**src/rtl/div_pkg.sv**
```systemverilog
// Shared definitions for the sequential restoring divider: FSM states,
// default operand width and counter sizing helper.
package div_pkg;

  // Default operand / quotient / remainder width.
  localparam int DIV_WIDTH = 8;

  // Step counter width for the default operand width.
  localparam int DIV_CNT_W = $clog2(DIV_WIDTH);

  // Divider control states.
  typedef enum logic [1:0] {
    IDLE   = 2'd0,
    RUN    = 2'd1,
    FINISH = 2'd2
  } div_state_e;

  // Step counter width for an arbitrary operand width (never below 1 bit).
  function automatic int cnt_width(input int w);
    return (w > 2) ? $clog2(w) : 1;
  endfunction

endpackage

```
**src/rtl/ripple_subtractor.sv**
```systemverilog
// N-bit ripple-borrow subtractor (A - B) built from full-subtractor cells.
// Bout is the borrow out of the most significant cell.
module ripple_subtractor #(
  parameter int N = 9
) (
  input  logic [N-1:0] A,
  input  logic [N-1:0] B,
  output logic [N-1:0] Diff,
  output logic         Bout
);

  logic [N:0] borrow_s;

  assign borrow_s[0] = 1'b0;

  genvar i;
  generate
    for (i = 0; i < N; i++) begin : g_fs
      // Full-subtractor cell: difference bit and borrow into the next cell.
      assign Diff[i]       = A[i] ^ B[i] ^ borrow_s[i];
      assign borrow_s[i+1] = (~A[i] & B[i]) | (~(A[i] ^ B[i]) & borrow_s[i]);
    end
  endgenerate

  assign Bout = borrow_s[N];

endmodule

```
**src/rtl/seq_divider.sv**
```systemverilog
// Iterative restoring divider, one quotient bit per clock, with a Start/Done
// handshake. Optional two's-complement operation is enabled by defining the
// macro SIGNED_DIV_EN; the default build is purely unsigned.
module seq_divider
  import div_pkg::*;
#(
  parameter int WIDTH = DIV_WIDTH
) (
  input  logic             Clk,
  input  logic             Rst_n,
  input  logic             Start,
  input  logic [WIDTH-1:0] Dividend,
  input  logic [WIDTH-1:0] Divisor,
  output logic             Busy,
  output logic             Done,
  output logic [WIDTH-1:0] Quotient,
  output logic [WIDTH-1:0] Remainder,
  output logic             DivByZero
);

  localparam int                CNT_W    = cnt_width(WIDTH);
  localparam logic [CNT_W-1:0]  LAST_CNT = CNT_W'(WIDTH - 1);

  div_state_e       state_q, state_d;
  logic [CNT_W-1:0] cnt_q, cnt_d;
  logic [WIDTH-1:0] dvd_q, dvd_d;   // dividend bits shift out, quotient bits shift in
  logic [WIDTH-1:0] dvs_q, dvs_d;
  logic [WIDTH:0]   rem_q, rem_d;   // partial remainder, one guard bit
  logic [WIDTH-1:0] quo_q, quo_d;
  logic [WIDTH-1:0] rmd_q, rmd_d;
  logic             dbz_q, dbz_d;
  logic             done_q, done_d;
  logic             busy_q, busy_d;

  logic [WIDTH:0]   shifted_s;
  logic [WIDTH:0]   sub_diff_s;
  logic             sub_bout_s;
  logic             qbit_s;
  logic [WIDTH:0]   step_rem_s;
  logic [WIDTH-1:0] step_quo_s;

`ifdef SIGNED_DIV_EN
  logic qneg_q, qneg_d;
  logic rneg_q, rneg_d;

  // Magnitude of a two's-complement value; the most negative value maps to
  // its unsigned magnitude, which the unsigned datapath handles exactly.
  function automatic logic [WIDTH-1:0] abs_val(input logic [WIDTH-1:0] v);
    logic [WIDTH-1:0] r;
    if (v[WIDTH-1]) begin
      r = ~v + WIDTH'(1);
    end else begin
      r = v;
    end
    return r;
  endfunction

  // Conditional two's-complement negation used for the result fix-up.
  function automatic logic [WIDTH-1:0] neg_if(input logic [WIDTH-1:0] v,
                                              input logic             n);
    logic [WIDTH-1:0] r;
    if (n) begin
      r = ~v + WIDTH'(1);
    end else begin
      r = v;
    end
    return r;
  endfunction
`endif

  // Trial subtraction of the divisor from the shifted partial remainder.
  assign shifted_s = {rem_q[WIDTH-1:0], dvd_q[WIDTH-1]};

  ripple_subtractor #(
    .N (WIDTH + 1)
  ) u_sub (
    .A    (shifted_s),
    .B    ({1'b0, dvs_q}),
    .Diff (sub_diff_s),
    .Bout (sub_bout_s)
  );

  // Restoring step: keep the difference when no borrow, otherwise restore.
  always_comb begin
    qbit_s     = ~sub_bout_s;
    step_quo_s = {dvd_q[WIDTH-2:0], qbit_s};
    if (sub_bout_s) begin
      step_rem_s = shifted_s;
    end else begin
      step_rem_s = sub_diff_s;
    end
  end

  // Next-state, datapath and result logic for the IDLE/RUN/FINISH sequence.
  always_comb begin
    state_d = state_q;
    cnt_d   = cnt_q;
    dvd_d   = dvd_q;
    dvs_d   = dvs_q;
    rem_d   = rem_q;
    quo_d   = quo_q;
    rmd_d   = rmd_q;
    dbz_d   = dbz_q;
    done_d  = 1'b0;
`ifdef SIGNED_DIV_EN
    qneg_d  = qneg_q;
    rneg_d  = rneg_q;
`endif

    case (state_q)
      IDLE: begin
        if (Start) begin
          rem_d = '0;
          cnt_d = '0;
          dbz_d = 1'b0;
`ifdef SIGNED_DIV_EN
          qneg_d = Dividend[WIDTH-1] ^ Divisor[WIDTH-1];
          rneg_d = Dividend[WIDTH-1];
          dvs_d  = abs_val(Divisor);
`else
          dvs_d  = Divisor;
`endif
          if (Divisor != '0) begin
`ifdef SIGNED_DIV_EN
            dvd_d = abs_val(Dividend);
`else
            dvd_d = Dividend;
`endif
            state_d = RUN;
          end else begin
            // Raw dividend is kept: it is returned as the remainder.
            dvd_d   = Dividend;
            state_d = FINISH;
          end
        end else begin
          state_d = IDLE;
        end
      end

      RUN: begin
        rem_d = step_rem_s;
        dvd_d = step_quo_s;
        cnt_d = cnt_q + CNT_W'(1);
        if (cnt_q == LAST_CNT) begin
          // Results are written on entry to FINISH so Done and data align.
`ifdef SIGNED_DIV_EN
          quo_d = neg_if(step_quo_s, qneg_q);
          rmd_d = neg_if(step_rem_s[WIDTH-1:0], rneg_q);
`else
          quo_d = step_quo_s;
          rmd_d = step_rem_s[WIDTH-1:0];
`endif
          done_d  = 1'b1;
          state_d = FINISH;
        end else begin
          state_d = RUN;
        end
      end

      FINISH: begin
        if (done_q) begin
          // Done has been shown for its one cycle.
          state_d = IDLE;
        end else begin
          // Arrived straight from IDLE with a zero divisor.
          quo_d   = '1;
          rmd_d   = dvd_q;
          dbz_d   = 1'b1;
          done_d  = 1'b1;
          state_d = FINISH;
        end
      end

      default: begin
        state_d = IDLE;
      end
    endcase

    busy_d = (state_d == RUN);
  end

  // State and datapath registers with synchronous active-low reset.
  always_ff @(posedge Clk) begin
    if (!Rst_n) begin
      state_q <= IDLE;
      cnt_q   <= '0;
      dvd_q   <= '0;
      dvs_q   <= '0;
      rem_q   <= '0;
      quo_q   <= '0;
      rmd_q   <= '0;
      dbz_q   <= 1'b0;
      done_q  <= 1'b0;
      busy_q  <= 1'b0;
`ifdef SIGNED_DIV_EN
      qneg_q  <= 1'b0;
      rneg_q  <= 1'b0;
`endif
    end else begin
      state_q <= state_d;
      cnt_q   <= cnt_d;
      dvd_q   <= dvd_d;
      dvs_q   <= dvs_d;
      rem_q   <= rem_d;
      quo_q   <= quo_d;
      rmd_q   <= rmd_d;
      dbz_q   <= dbz_d;
      done_q  <= done_d;
      busy_q  <= busy_d;
`ifdef SIGNED_DIV_EN
      qneg_q  <= qneg_d;
      rneg_q  <= rneg_d;
`endif
    end
  end

  assign Busy      = busy_q;
  assign Done      = done_q;
  assign Quotient  = quo_q;
  assign Remainder = rmd_q;
  assign DivByZero = dbz_q;

endmodule
```
**config.mk**
```make
export PLATFORM = ihp-sg13g2
export DESIGN_NAME = seq_divider
export DESIGN_NICKNAME = d
export VERILOG_FILES = /design/src/rtl/div_pkg.sv /design/src/rtl/ripple_subtractor.sv /design/src/rtl/seq_divider.sv
export SDC_FILE = /design/constraint.sdc
export NUM_CORES = 1
export LEC_CHECK = 0
export BUFFER_PORTS_ARGS = -buffer_cell sg13g2_buf_1
export CAP_MARGIN = 20
export CORE_MARGIN = 22
export CORE_UTILIZATION = 52
export CTS_CLUSTER_DIAMETER = 60
export CTS_CLUSTER_SIZE = 8
export DETAILED_ROUTE_END_ITERATION = 12
export PLACE_DENSITY = 0.77
export SYNTH_ARGS = -nofsm -noshare
export SYNTH_HDL_FRONTEND = slang
export SYNTH_HIERARCHICAL = 1
export SYNTH_SLANG_ARGS = --single-unit
```
**constraint.sdc**
```tcl
create_clock -name Clk -period 1.9 [get_ports Clk]
set_clock_uncertainty 0.15 [all_clocks]
set_input_delay 0.285 -clock Clk [delete_from_list [all_inputs] [get_ports Clk]]
set_output_delay 0.285 -clock Clk [all_outputs]
set_load 0.1 [all_outputs]
```
# Yosys cells after proc, flatten, opt, wreduce, memory -nomap -nowiden
# Cells that the tools add are included.
[totals] reg_bits=48 out_inout_bits=19 word_cells=106 in_bits=19
[classes] n_eq_ne=7 n_reduce_logical=9 addsub=1 bitwise=55 mux=24
[ops] operator="$pmux 8 s2" count=4
[ops] operator="$mux 8" count=7
[ops] operator="$not 1->1" count=17
[ops] operator="$and 1x1->1" count=16
[ops] operator="$xor 1x1->1" count=15
[ops] operator="$mux 2" count=4
[ops] operator="$reduce_bool 8->1" count=1
[ops] operator="$or 1x1->1" count=7
[ops] operator="$ne 2x2->1 const B" count=3
[ops] operator="$pmux 2 s3" count=1
[ops] operator="$pmux 3 s2" count=1
[ops] operator="$reduce_and 3->1" count=2
[ops] operator="$reduce_bool 2->1" count=3
[ops] operator="$eq 2x1->1 const B" count=2
[ops] operator="$mux 1" count=4
[ops] operator="$pmux 1 s2" count=2
[ops] operator="$reduce_and 2->1" count=2
[ops] operator="$add 3x1->3 const B" count=1
[ops] operator="$eq 3x3->1 const B" count=1
[ops] operator="$mux 3" count=1
[ops] operator="$eq 2x2->1 const B" count=1
[ops] operator="$logic_not 2->1" count=1

# Longest topological paths before layout
# Gate-level depths: netlist of the first run.
[logic_depth] ltp_word=20 depth_mapped=11

# Hierarchy
# The synthesis of the first run kept the hierarchy.
[by_module_without_submodules] mod="seq_divider" instances=1 area_each_um2=4232.5 cells_per_inst=239
[by_module_without_submodules] mod="ripple_subtractor" instances=1 area_each_um2=733.0 cells_per_inst=70

# Worst setup path before layout of the first run
# No wires, ideal clock.
[synth_timing] path_kind="register to register" startpoint="register rem_q[1]" endpoint="register rmd_q[0] (netlist: Remainder[0])" arrival_ns=1.510 path_buffers=1 setup_ns=0.126 required_ns=1.624 path_slack_ns=0.114 synth_period_minus_slack_ns=1.786 stages_incl_launch_ff=12 path_cell_list="dfrbpq_1 -> nand2b_1 -> a21oi_1 -> a221oi_1 -> nor4_1 -> o21ai_1 -> o21ai_1 -> buf_2 -> mux2_1 -> mux2_1 -> nand2b_1 -> a21oi_1"
[synth_between] elab_chain_cells=18
[synth_rtl] element="from (decl)" line_no="seq_divider.sv:28" rtl="logic [WIDTH:0] rem_q, rem_d;"
[synth_rtl] element="from (signal assigned)" line_no="seq_divider.sv:204" rtl="rem_q <= rem_d;"
[synth_rtl] element="$xor 1x1->1" line_no="ripple_subtractor.sv:21" rtl="assign borrow_s[i+1] = (~A[i] & B[i]) | (~(A[i] ^ B[i]) & borrow_s[i]);"
[synth_rtl] element="$not 1->1" line_no="ripple_subtractor.sv:21"
[synth_rtl] element="$and 1x1->1" line_no="ripple_subtractor.sv:21"
[synth_rtl] element="$or 1x1->1 *" line_no="ripple_subtractor.sv:21"
[synth_rtl] element="$and 1x1->1 *" line_no="ripple_subtractor.sv:21"
[synth_rtl] element="$or 1x1->1 *" line_no="ripple_subtractor.sv:21"
[synth_rtl] element="$and 1x1->1 *" line_no="ripple_subtractor.sv:21"
[synth_rtl] element="$or 1x1->1 *" line_no="ripple_subtractor.sv:21"
[synth_rtl] element="(+3 left out)"
[synth_rtl] element="$or 1x1->1 *" line_no="ripple_subtractor.sv:21"
[synth_rtl] element="$and 1x1->1 *" line_no="ripple_subtractor.sv:21"
[synth_rtl] element="$or 1x1->1 *" line_no="ripple_subtractor.sv:21"
[synth_rtl] element="$and 1x1->1 *" line_no="ripple_subtractor.sv:21"
[synth_rtl] element="named net sub_bout_s" line_no="seq_divider.sv:37" rtl="logic sub_bout_s;"
[synth_rtl] element="$mux 8 *" line_no="seq_divider.sv:87" rtl="if (sub_bout_s) begin"
[synth_rtl] element="$mux 8 *" line_no="seq_divider.sv:144" rtl="if (cnt_q == LAST_CNT) begin"
[synth_rtl] element="$pmux 8 s2 *" line_no="seq_divider.sv:110" rtl="case (state_q)"
[synth_rtl] element="to (signal assigned)" line_no="seq_divider.sv:206" rtl="rmd_q <= rmd_d;"
[synth_rtl] element="to (decl)" line_no="seq_divider.sv:30" rtl="logic [WIDTH-1:0] rmd_q, rmd_d;"
# Mark *: on every way through the listed nets, which the timed path passes. The rest lies on a longest branch. The select of a mux whose other input is x is not followed.
# A chain may end at the register's enable or synchronous reset.

# Final worst setup path of the first run
[layout_timing] startpoint="register dvs_q[6]" endpoint="register rmd_q[4] (netlist: Remainder[4])"
[layout_between] elab_chain_cells=10
[layout_rtl] element="from (decl)" line_no="seq_divider.sv:27" rtl="logic [WIDTH-1:0] dvs_q, dvs_d;"
[layout_rtl] element="from (signal assigned)" line_no="seq_divider.sv:203" rtl="dvs_q <= dvs_d;"
[layout_rtl] element="$xor 1x1->1" line_no="ripple_subtractor.sv:21"
[layout_rtl] element="$not 1->1" line_no="ripple_subtractor.sv:21"
[layout_rtl] element="$and 1x1->1" line_no="ripple_subtractor.sv:21"
[layout_rtl] element="$or 1x1->1 *" line_no="ripple_subtractor.sv:21"
[layout_rtl] element="$and 1x1->1 *" line_no="ripple_subtractor.sv:21"
[layout_rtl] element="$or 1x1->1 *" line_no="ripple_subtractor.sv:21"
[layout_rtl] element="$and 1x1->1 *" line_no="ripple_subtractor.sv:21"
[layout_rtl] element="named net sub_bout_s" line_no="seq_divider.sv:37"
[layout_rtl] element="$mux 8 *" line_no="seq_divider.sv:87"
[layout_rtl] element="$mux 8 *" line_no="seq_divider.sv:144"
[layout_rtl] element="$pmux 8 s2 *" line_no="seq_divider.sv:110"
# Marked as above.

==> results of run 1 <==
==> critical path, cell delays in order (launching register included) <==
cell and delay (ns):
dfrbpq_1 0.19, nor2b_1 0.19, nand2b_1 0.12, a221oi_1 0.05
nor4_2 0.19, o21ai_1 0.11, o21ai_1 0.13, buf_2 0.15
mux2_1 0.20, mux2_1 0.12, nand2b_1 0.04, a21oi_1 0.07
==> power groups by stage <==
stage	Clock, mW	Sequential (mW)	Combinational (mW)
2_1_floorplan	0	1.42	0.204
3_5_place_dp	0	1.42	0.258
6_report	0.378	1.41	0.281
5_1_grt	0.429	1.41	0.307
4_1_cts	0.396	1.40	0.260
3_3_place_gp	0	1.42	0.253
==> through the flow <==
step                std cells  setup TNS (ns)
floorplan                 349               0
global placement          397               0
detailed placement        397         -0.0238
CTS                       407               0
global route              424         -0.0901
finish                    424               0
==> cell usage in the layout, fill, tap and decap left out <==
master    count
nor2b_2       5
a21oi_1      26
xnor2_1       8
a22oi_1      14
nand2_2       1
nand3b_1      1
mux2_1       25
nor2b_1       7
a21o_1        2
buf_4         9
tielo         2
or2_1         1
nand4_1       1
o21ai_1      22
a221oi_1      4
dfrbpq_2      3
tiehi        47
and2_1        2
nand3_1       4
xor2_1        2
inv_1        18
nor4_1        3
buf_1        79
nand2b_2      4
nor4_2        1
buf_2         3
nand2b_1     22
nor2_1       29
a21oi_2       4
dfrbpq_1     44
and3_1        1
nand2_1      30
==> how the worst min path moves through the flow <==
stage | slack (ns) | endpoint | from
final | 0.09 | dvs_q[6]$_SDFFE_PN0P_ | Divisor[6]
after global routing | 0.08 | dvs_q[4]$_SDFFE_PN0P_ | Divisor[4]
after CTS | 0.08 | dvs_q[4]$_SDFFE_PN0P_ | Divisor[4]
after detailed placement | 0.13 | Quotient[3]$_SDFFE_PN0P_ | Quotient[3]$_SDFFE_PN0P_
after global placement | 0.13 | Quotient[6]$_SDFFE_PN0P_ | Quotient[6]$_SDFFE_PN0P_
after floorplan | 0.13 | dvs_q[6]$_SDFFE_PN0P_ | dvs_q[6]$_SDFFE_PN0P_
==> metal layers <==
layer,wire length (µm),global-route usage [%]
Metal5,0,0
Metal4,320,0
Metal2,4860,15.7
Metal3,3750,9.19
==> what timing repair did <==
action	4_1_cts	5_1_grt
pin swaps	0	14
setup buffers	0	17
endpoints found under the setup margin	8	9
gates resized for setup	1	12
==> final cells by class <==
cell class	instances	share of cell area [%]
inverters	17	1.60
repair buffers	82	10.4
multi-input cells	219	39.8
clock buffers	9	2.25
flip-flops and latches	47	39.8
tie cells	49	6.13
clock inverters	1	0.0939
==> registers in the layout, summed over array words and instances, names as in the netlist <==
| name | count |
|---|---|
| Done | 1 |
| state_q | 1 |
| dvs_q | 8 |
| dvd_q | 8 |
| DivByZero | 1 |
| Remainder | 8 |
| cnt_q | 3 |
| rem_q | 8 |
| Busy | 1 |
| Quotient | 8 |
==> metrics, run 1 <==
Final Slew Violations=0; Sw Ratio=18.2%; Fmax=0.547 GHz; Net Switching=about 0.38 mW; Cell Area, Placed=about 5500 µm²; Die H=around 140 µm; cts bufs inserted=9; area occupied by multi-input gates=2310 µm²; Hold Violations, Final=0; number of global-route vias before repair=~2300; WHS=0.0862 ns; Pint=1.69 mW; Ports=38; Final Setup Violations=0; H-tree levels=3; initial core utilization=53.5%; Vias=2379; global-route wire length before repair=13600 µm; final instance area=5800 µm²; Ant. Diodes=0; worst skew pair latency=between 0.2 and 0.25 ns; max-fanout violation count=0; clk sinks=47; Pwr Total=2.06 mW; Routed WL per cell=21.1 µm; share of cells above drive strength 1=7.08%; FF-to-FF path depth=11; Syn Inst Count=between 300 and 400; Synth-to-Final Area Change=18.9%; post-layout min period=1.83 ns; largest net degree at the start of global routing=9; Peak VDD IR=0.00335 V; Row Count=25; Port Buffers=37; nets@finish=approximately 440; clock buffer depth=2; relative slew slack=between 80% and 90%; crit path launch type=flop; class of the tightest hold or removal check=primary input to flop; first drt pass iteration count=4; Seq pwr share=68.0%; Root Buffer Master=buf_4; max-cap violations=0; HPWL after DPL=roughly 7200 µm; antenna violations before repair=0; pwr dens=~360 nW/µm²; RR Startpoint=dvs_q[6]$_SDFFE_PN0P_; Reg area=between 2000 and 2500 µm²; CTS tree=built; final cell utilization of the core=63.6%; routability cong.=0.493; Clock power frac=18.3%; Core ar.=between 9000 and 10000 µm²; syn_area_per_cell=16.2 µm²; CP endpoint kind=flop; combinational power share=13.6%; gr usage total=under 10%; Synth Cell Area=4880 µm²; via density per instance=5.61; Worst EP arrival=1.78 ns; Reg2Reg Setup Slack=0.07 ns; Least-Margin Pin Slew=0.433 ns; ANT nets after route=0; Setup crit end=Remainder[4]$_SDFFE_PN0P_; run status=finished clean; WHS Path Cells=3; Die Wd=141 µm; leak pwr=~230 nW; Detailed Route WL=8940 µm; reg2reg end=Remainder[4]$_SDFFE_PN0P_; crit path max fanout=6; clock slew at reported path FFs=about 0.040 ns; RSZ-0062 raised after global routing=yes; Fill cells=487; Worst EP required=1.85 ns; crit path launch=dvs_q[6]$_SDFFE_PN0P_; worst setup margin=0.0719 ns; cts hold-fix bufs=0; Placement Setup Slack=-0.0158 ns; Residual DRC=0; gr ovfl total=0; Yosys warning count=4; die area=a little under 20000 µm²; Tap Count=0; initial DRC count=97; fin crit share=96.2%; type of the worst setup path=flop to flop
Power figures use the tool's default switching activity.
==> inputs of run 2 (changes only) <==
--- a/config.mk
+++ b/config.mk
@@ -13,6 +13,7 @@
 export CTS_CLUSTER_SIZE = 8
 export DETAILED_ROUTE_END_ITERATION = 12
 export PLACE_DENSITY = 0.77
+export RECOVER_POWER = 25
 export SYNTH_ARGS = -nofsm -noshare
 export SYNTH_HDL_FRONTEND = slang
 export SYNTH_HIERARCHICAL = 1
==> metrics, run 2 (synthesized netlist as in run 1, its figures left out) <==
run status=finished clean (unchanged); combinational power share=13.6% (about the same); most common cell after layout, fill and taps aside=buf_1 (unchanged); Detailed Route WL=8940 µm (about the same); routed wl Metal3=3730 µm (was 3750 µm); CP endpoint kind=flop (unchanged); clock slew at reported path FFs=0.04 ns (about the same); Worst EP required=1.84 ns (was 1.85 ns); Tap Count=0 (unchanged); total negative setup slack=0 ns (unchanged); gr ovfl total=0 (unchanged); Hold Violations, Final=0 (unchanged); max-cap violations=0 (unchanged); clk sinks=47 (unchanged); crit path launch=rem_q[0]$_SDFFE_PN0P_ (was dvs_q[6]$_SDFFE_PN0P_); initial DRC count=98 (was 97); global-route wire length before repair=13600 µm (unchanged); die area=19800 µm² (unchanged); largest net degree at the start of global routing=9 (unchanged); Ant. Diodes=0 (unchanged); routability cong.=0.493 (unchanged); initial core utilization=53.5% (unchanged); nets@finish=444 (unchanged); Seq pwr share=68.1% (was 68.0%); Metal4 wire length=263 µm (was 320 µm); antenna violations before repair=0 (unchanged); Placement Setup Slack=-0.0158 ns (unchanged); clock buffer depth=2 (unchanged); crit path launch type=flop (unchanged); Routed WL per cell=21.1 µm (about the same); max-fanout violation count=0 (unchanged); Worst EP arrival=1.76 ns (was 1.78 ns); final cell utilization of the core=63.6% (about the same); share of cells above drive strength 1=6.84% (was 7.08%); Die Wd=141 µm (unchanged); H-tree levels=3 (unchanged); cts bufs inserted=9 (unchanged); Fmax=0.551 GHz (was 0.547 GHz); leak pwr=230 nW (about the same); RR Startpoint=rem_q[0]$_SDFFE_PN0P_ (was dvs_q[6]$_SDFFE_PN0P_); gr usage total=6.01% (unchanged); most frequent cells in the layout=buf_1, tiehi, dfrbpq_1, nand2_1, nor2_1 (unchanged); CTS tree=built (unchanged); first drt pass iteration count=4 (unchanged); Pwr Total=2.06 mW (about the same); number of global-route vias before repair=2283 (unchanged); Final Setup Violations=0 (unchanged); Final Instance Count excl. Fillers=424 (unchanged); fin crit share=95.4% (was 96.2%); Cell Count Post-Placement=397 (unchanged); RSZ-0062 raised after global routing=yes (unchanged); Clock power frac=18.3% (about the same); HPWL after DPL=7150 µm (unchanged); Synth-to-Final Area Change=18.8% (was 18.9%); via density per instance=5.59 (was 5.61); Root Buffer Master=buf_4 (unchanged); Metal2 wire length=4950 µm (was 4860 µm); Core ar.=9120 µm² (unchanged); Final Slew Violations=0 (unchanged); hold path startpoint=Divisor[6] (unchanged); Cell Area, Placed=5480 µm² (unchanged); Pint=1.69 mW (about the same); post-layout min period=1.81 ns (was 1.83 ns); Die H=141 µm (unchanged); type of the worst setup path=flop to flop (unchanged); Vias=2369 (was 2379); Sw Ratio=18.2% (about the same); ANT nets after route=0 (unchanged); class of the tightest hold or removal check=primary input to flop (unchanged); Ports=38 (unchanged); WHS=0.0862 ns (about the same); Row Count=25 (unchanged); relative slew slack=82.7% (unchanged); worst skew pair latency=0.23 ns (about the same); Port Buffers=37 (unchanged); Least-Margin Pin Slew=0.433 ns (about the same); pwr dens=356 nW/µm² (about the same); Net Switching=0.376 mW (about the same); Peak VDD IR=0.00335 V (about the same); final instance area=5800 µm² (about the same); crit path max fanout=6 (unchanged); worst setup margin=0.0867 ns (was 0.0719 ns); Residual DRC=0 (unchanged)
==> run 2: final timing paths <==
check	to	slack [ns]	cells past startpoint
worst max register to register	Remainder[4]$_SDFFE_PN0P_	0.09	11
worst min register to register	Quotient[3]$_SDFFE_PN0P_	0.14	2
worst max-delay path	Remainder[4]$_SDFFE_PN0P_	0.09	11
worst min-delay path	dvs_q[6]$_SDFFE_PN0P_	0.09	3
==> run 2: timing repair <==
action                     CTS  global route
pin swaps                    0            14
cloned                       0             0
setup buffers                0            17
setup endpoints to repair    8             9
hold buffers                 0             0
resized for setup            1            12
==> run 2: cell type report <==
| class | count | area, µm² |
|---|---|---|
| fillers | 488 | 3320 |
| flip-flops and latches | 47 | 2310 |
| multi-input cells | 219 | 2300 |
| repair buffers | 82 | 601 |
| tie cells | 49 | 356 |
| clock buffers | 9 | 131 |
| inverters | 17 | 92.5 |
| clock inverters | 1 | 5.44 |
==> run 2: power by group through the flow <==
stage,Clock [mW],Sequential (mW),Combinational [mW]
floorplan,0,1.42,0.204
global placement,0,1.42,0.253
detailed placement,0,1.42,0.258
CTS,0.396,1.40,0.260
global route,0.429,1.41,0.306
finish,0.378,1.41,0.281
==> run 2: critical path, stage by stage (launching register included) <==
cell	delay [ns]
dfrbpq_1	0.22
nand2b_2	0.12
nand3_1	0.13
a221oi_1	0.21
nor4_2	0.09
o21ai_1	0.12
o21ai_1	0.10
buf_2	0.13
mux2_1	0.17
mux2_1	0.11
nand2b_1	0.06
a21oi_1	0.09
==> run 2: layer usage <==
layer   track usage [%]  vias to the layer above  part of all wire, %
Metal2             15.7                     1068                   55
Metal1                -                     1252                    -
Metal5                0                        -                    0
Metal4                0                        0                  2.9
Metal3             9.19                       49                   42
==> inputs of run 3 (changes only) <==
--- a/config.mk
+++ b/config.mk
@@ -5,6 +5,7 @@
 export SDC_FILE = /design/constraint.sdc
 export NUM_CORES = 1
 export LEC_CHECK = 0
+export ABC_AREA = 1
 export BUFFER_PORTS_ARGS = -buffer_cell sg13g2_buf_1
 export CAP_MARGIN = 20
 export CORE_MARGIN = 22
@@ -12,7 +13,7 @@
 export CTS_CLUSTER_DIAMETER = 60
 export CTS_CLUSTER_SIZE = 8
 export DETAILED_ROUTE_END_ITERATION = 12
-export PLACE_DENSITY = 0.77
+export PLACE_DENSITY = 0.78
 export RECOVER_POWER = 25
 export SYNTH_ARGS = -nofsm -noshare
 export SYNTH_HDL_FRONTEND = slang
==> metrics, run 3 <==
run status=finished clean (unchanged); Least-Margin Pin Slew=0.432 ns (was 0.433 ns); Die Wd=140 µm (was 141 µm); die area=19600 µm² (was 19800 µm²); routed wl Metal3=3810 µm (was 3730 µm); Final Setup Violations=0 (unchanged); Synth Cell Area=4810 µm² (was 4880 µm²); max-fanout violation count=0 (unchanged); worst skew pair latency=0.23 ns (about the same); Pwr Total=2.12 mW (was 2.06 mW); Worst EP arrival=1.76 ns (about the same); Final Instance Count excl. Fillers=453 (was 424); Metal2 wire length=4780 µm (was 4950 µm); Routed WL per cell=19.5 µm (was 21.1 µm); share of cells above drive strength 1=17.2% (was 6.84%); CTS tree=built (unchanged); grt Metal4 use=0% (unchanged); gr ovfl total=0 (unchanged); Final Slew Violations=0 (unchanged); Row Count=25 (unchanged); CP endpoint kind=flop (unchanged); Detailed Route WL=8850 µm (was 8940 µm); Ports=38 (unchanged); total negative setup slack=0 ns (unchanged); most common cell after layout, fill and taps aside=buf_1 (unchanged); pwr dens=366 nW/µm² (was 356 nW/µm²); H-tree levels=3 (unchanged); Metal2 usage=15.5% (was 15.7%); Worst EP required=1.87 ns (was 1.84 ns); via density per instance=5.17 (was 5.59); Port Buffers=37 (unchanged); crit path max fanout=5 (was 6); Metal3 Use GR=9.56% (was 9.19%); nets@finish=473 (was 444); HPWL after DPL=6920 µm (was 7150 µm); Yosys warning count=4 (unchanged); type of the worst setup path=flop to flop (unchanged); busiest grt layer=Metal2 (unchanged); largest net degree at the start of global routing=9 (unchanged); Fmax=0.558 GHz (was 0.551 GHz); Cell Area, Placed=5490 µm² (was 5480 µm²); Syn Inst Count=340 (was 302); Core ar.=9070 µm² (was 9120 µm²); antenna violations before repair=0 (unchanged); routability cong.=0.507 (was 0.493); Tap Count=0 (unchanged); initial DRC count=149 (was 98); WHS Path Cells=3 (unchanged); fin crit share=94.3% (was 95.4%); RSZ-0062 raised after global routing=yes (unchanged); Root Buffer Master=buf_4 (unchanged); post-layout min period=1.79 ns (was 1.81 ns); cts hold-fix bufs=0 (unchanged); class of the tightest hold or removal check=primary input to flop (unchanged); final instance area=5810 µm² (was 5800 µm²); crit path launch type=flop (unchanged); Vias=2343 (was 2369); number of global-route vias before repair=2238 (was 2283); initial core utilization=53.0% (was 53.5%); Metal4 wire length=259 µm (was 263 µm); Die H=140 µm (was 141 µm); first drt pass iteration count=4 (unchanged); Peak VDD IR=0.00515 V (was 0.00335 V); global-route wire length before repair=13500 µm (was 13600 µm); Synth-to-Final Area Change=20.8% (was 18.8%); Cell Count Post-Placement=434 (was 397); Ant. Diodes=0 (unchanged); ANT nets after route=0 (unchanged); clock slew at reported path FFs=0.05 ns (was 0.04 ns); FF-to-FF path depth=25 (was 11); syn_area_per_cell=14.1 µm² (was 16.2 µm²); relative slew slack=82.8% (was 82.7%); leak pwr=228 nW (was 230 nW); Hold Violations, Final=0 (unchanged); max-cap violations=0 (unchanged); gr usage total=6.08% (was 6.01%); most frequent cells in the layout=buf_1, nand2_1, tiehi, dfrbpq_1, nand2_2 (was buf_1, tiehi, dfrbpq_1, nand2_1, nor2_1); clk sinks=47 (unchanged); clock buffer depth=2 (unchanged); cts bufs inserted=9 (unchanged); Residual DRC=0 (unchanged)
[run 3: what timing repair did]
action                                  4_1_cts  5_1_grt
hold endpoints to repair                      0        0
pin swaps                                     1        8
setup buffers                                 0        9
endpoints found under the setup margin        6       14
gates resized for setup                       3       33
[run 3: through the flow]
stage / worst slack [ns] / utilization (%) / hold slack, ns
after global routing: -0.0756 / 64.0 / 0.0954
after detailed placement: -0.0468 / 60.5 / 0.144
after global placement: 0.0446 / 60.5 / 0.140
final: 0.107 / 64.0 / 0.0933
after CTS: 0.0230 / 62.1 / 0.0853
after floorplan: 0.155 / - / 0.134
[run 3: routing by layer]
layer	share of wire (%)	vias to the layer above
Metal5	0	-
Metal4	2.9	0
Metal3	43	45
Metal2	54	1013
Metal1	-	1285
[run 3: worst paths after layout]
check | startpoint | slack, ns | end
worst max register to register | dvd_q[7]$_SDFFE_PN0P_ | 0.11 | Remainder[3]$_SDFFE_PN0P_
worst max-delay path | dvd_q[7]$_SDFFE_PN0P_ | 0.11 | Remainder[3]$_SDFFE_PN0P_
worst min register to register | DivByZero$_SDFFE_PN0P_ | 0.15 | DivByZero$_SDFFE_PN0P_
worst min-delay path | Dividend[0] | 0.09 | dvd_q[0]$_SDFFE_PN0P_
[run 3: layout make-up]
| cell class | count | area [µm²] |
|---|---|---|
| clock inverters | 1 | 5.44 |
| tie cells | 49 | 356 |
| fillers | 494 | 3260 |
| inverters | 29 | 200 |
| clock buffers | 9 | 131 |
| repair buffers | 67 | 521 |
| multi-input cells | 251 | 2290 |
| flip-flops and latches | 47 | 2310 |
[run 3: worst max-delay path, cell delays in order, from the launching register on]
cell      delay (ns)
dfrbpq_2        0.20
inv_4           0.03
nand2_2         0.05
o21ai_1         0.13
nand2_1         0.08
nand2_2         0.05
nand2_2         0.05
nand2_2         0.04
nand2_2         0.05
nand2_2         0.05
nand2_2         0.05
nand2_2         0.04
nand2_2         0.05
nand2_2         0.04
nand2_2         0.05
nand2_2         0.04
nand2_2         0.05
nand2_2         0.07
inv_4           0.04
buf_8           0.08
nand2_2         0.03
nand2_2         0.08
nand2_2         0.04
nand2_2         0.05
nor2_2          0.06
nor2_2          0.04
[run 3: report_power, final]
| part | switching [mW] | total [mW] | internal, mW |
|---|---|---|---|
| Combinational | 0.194 | 0.318 | 0.124 |
| Clock | 0.211 | 0.387 | 0.176 |
| Sequential | 0.0298 | 1.42 | 1.39 |
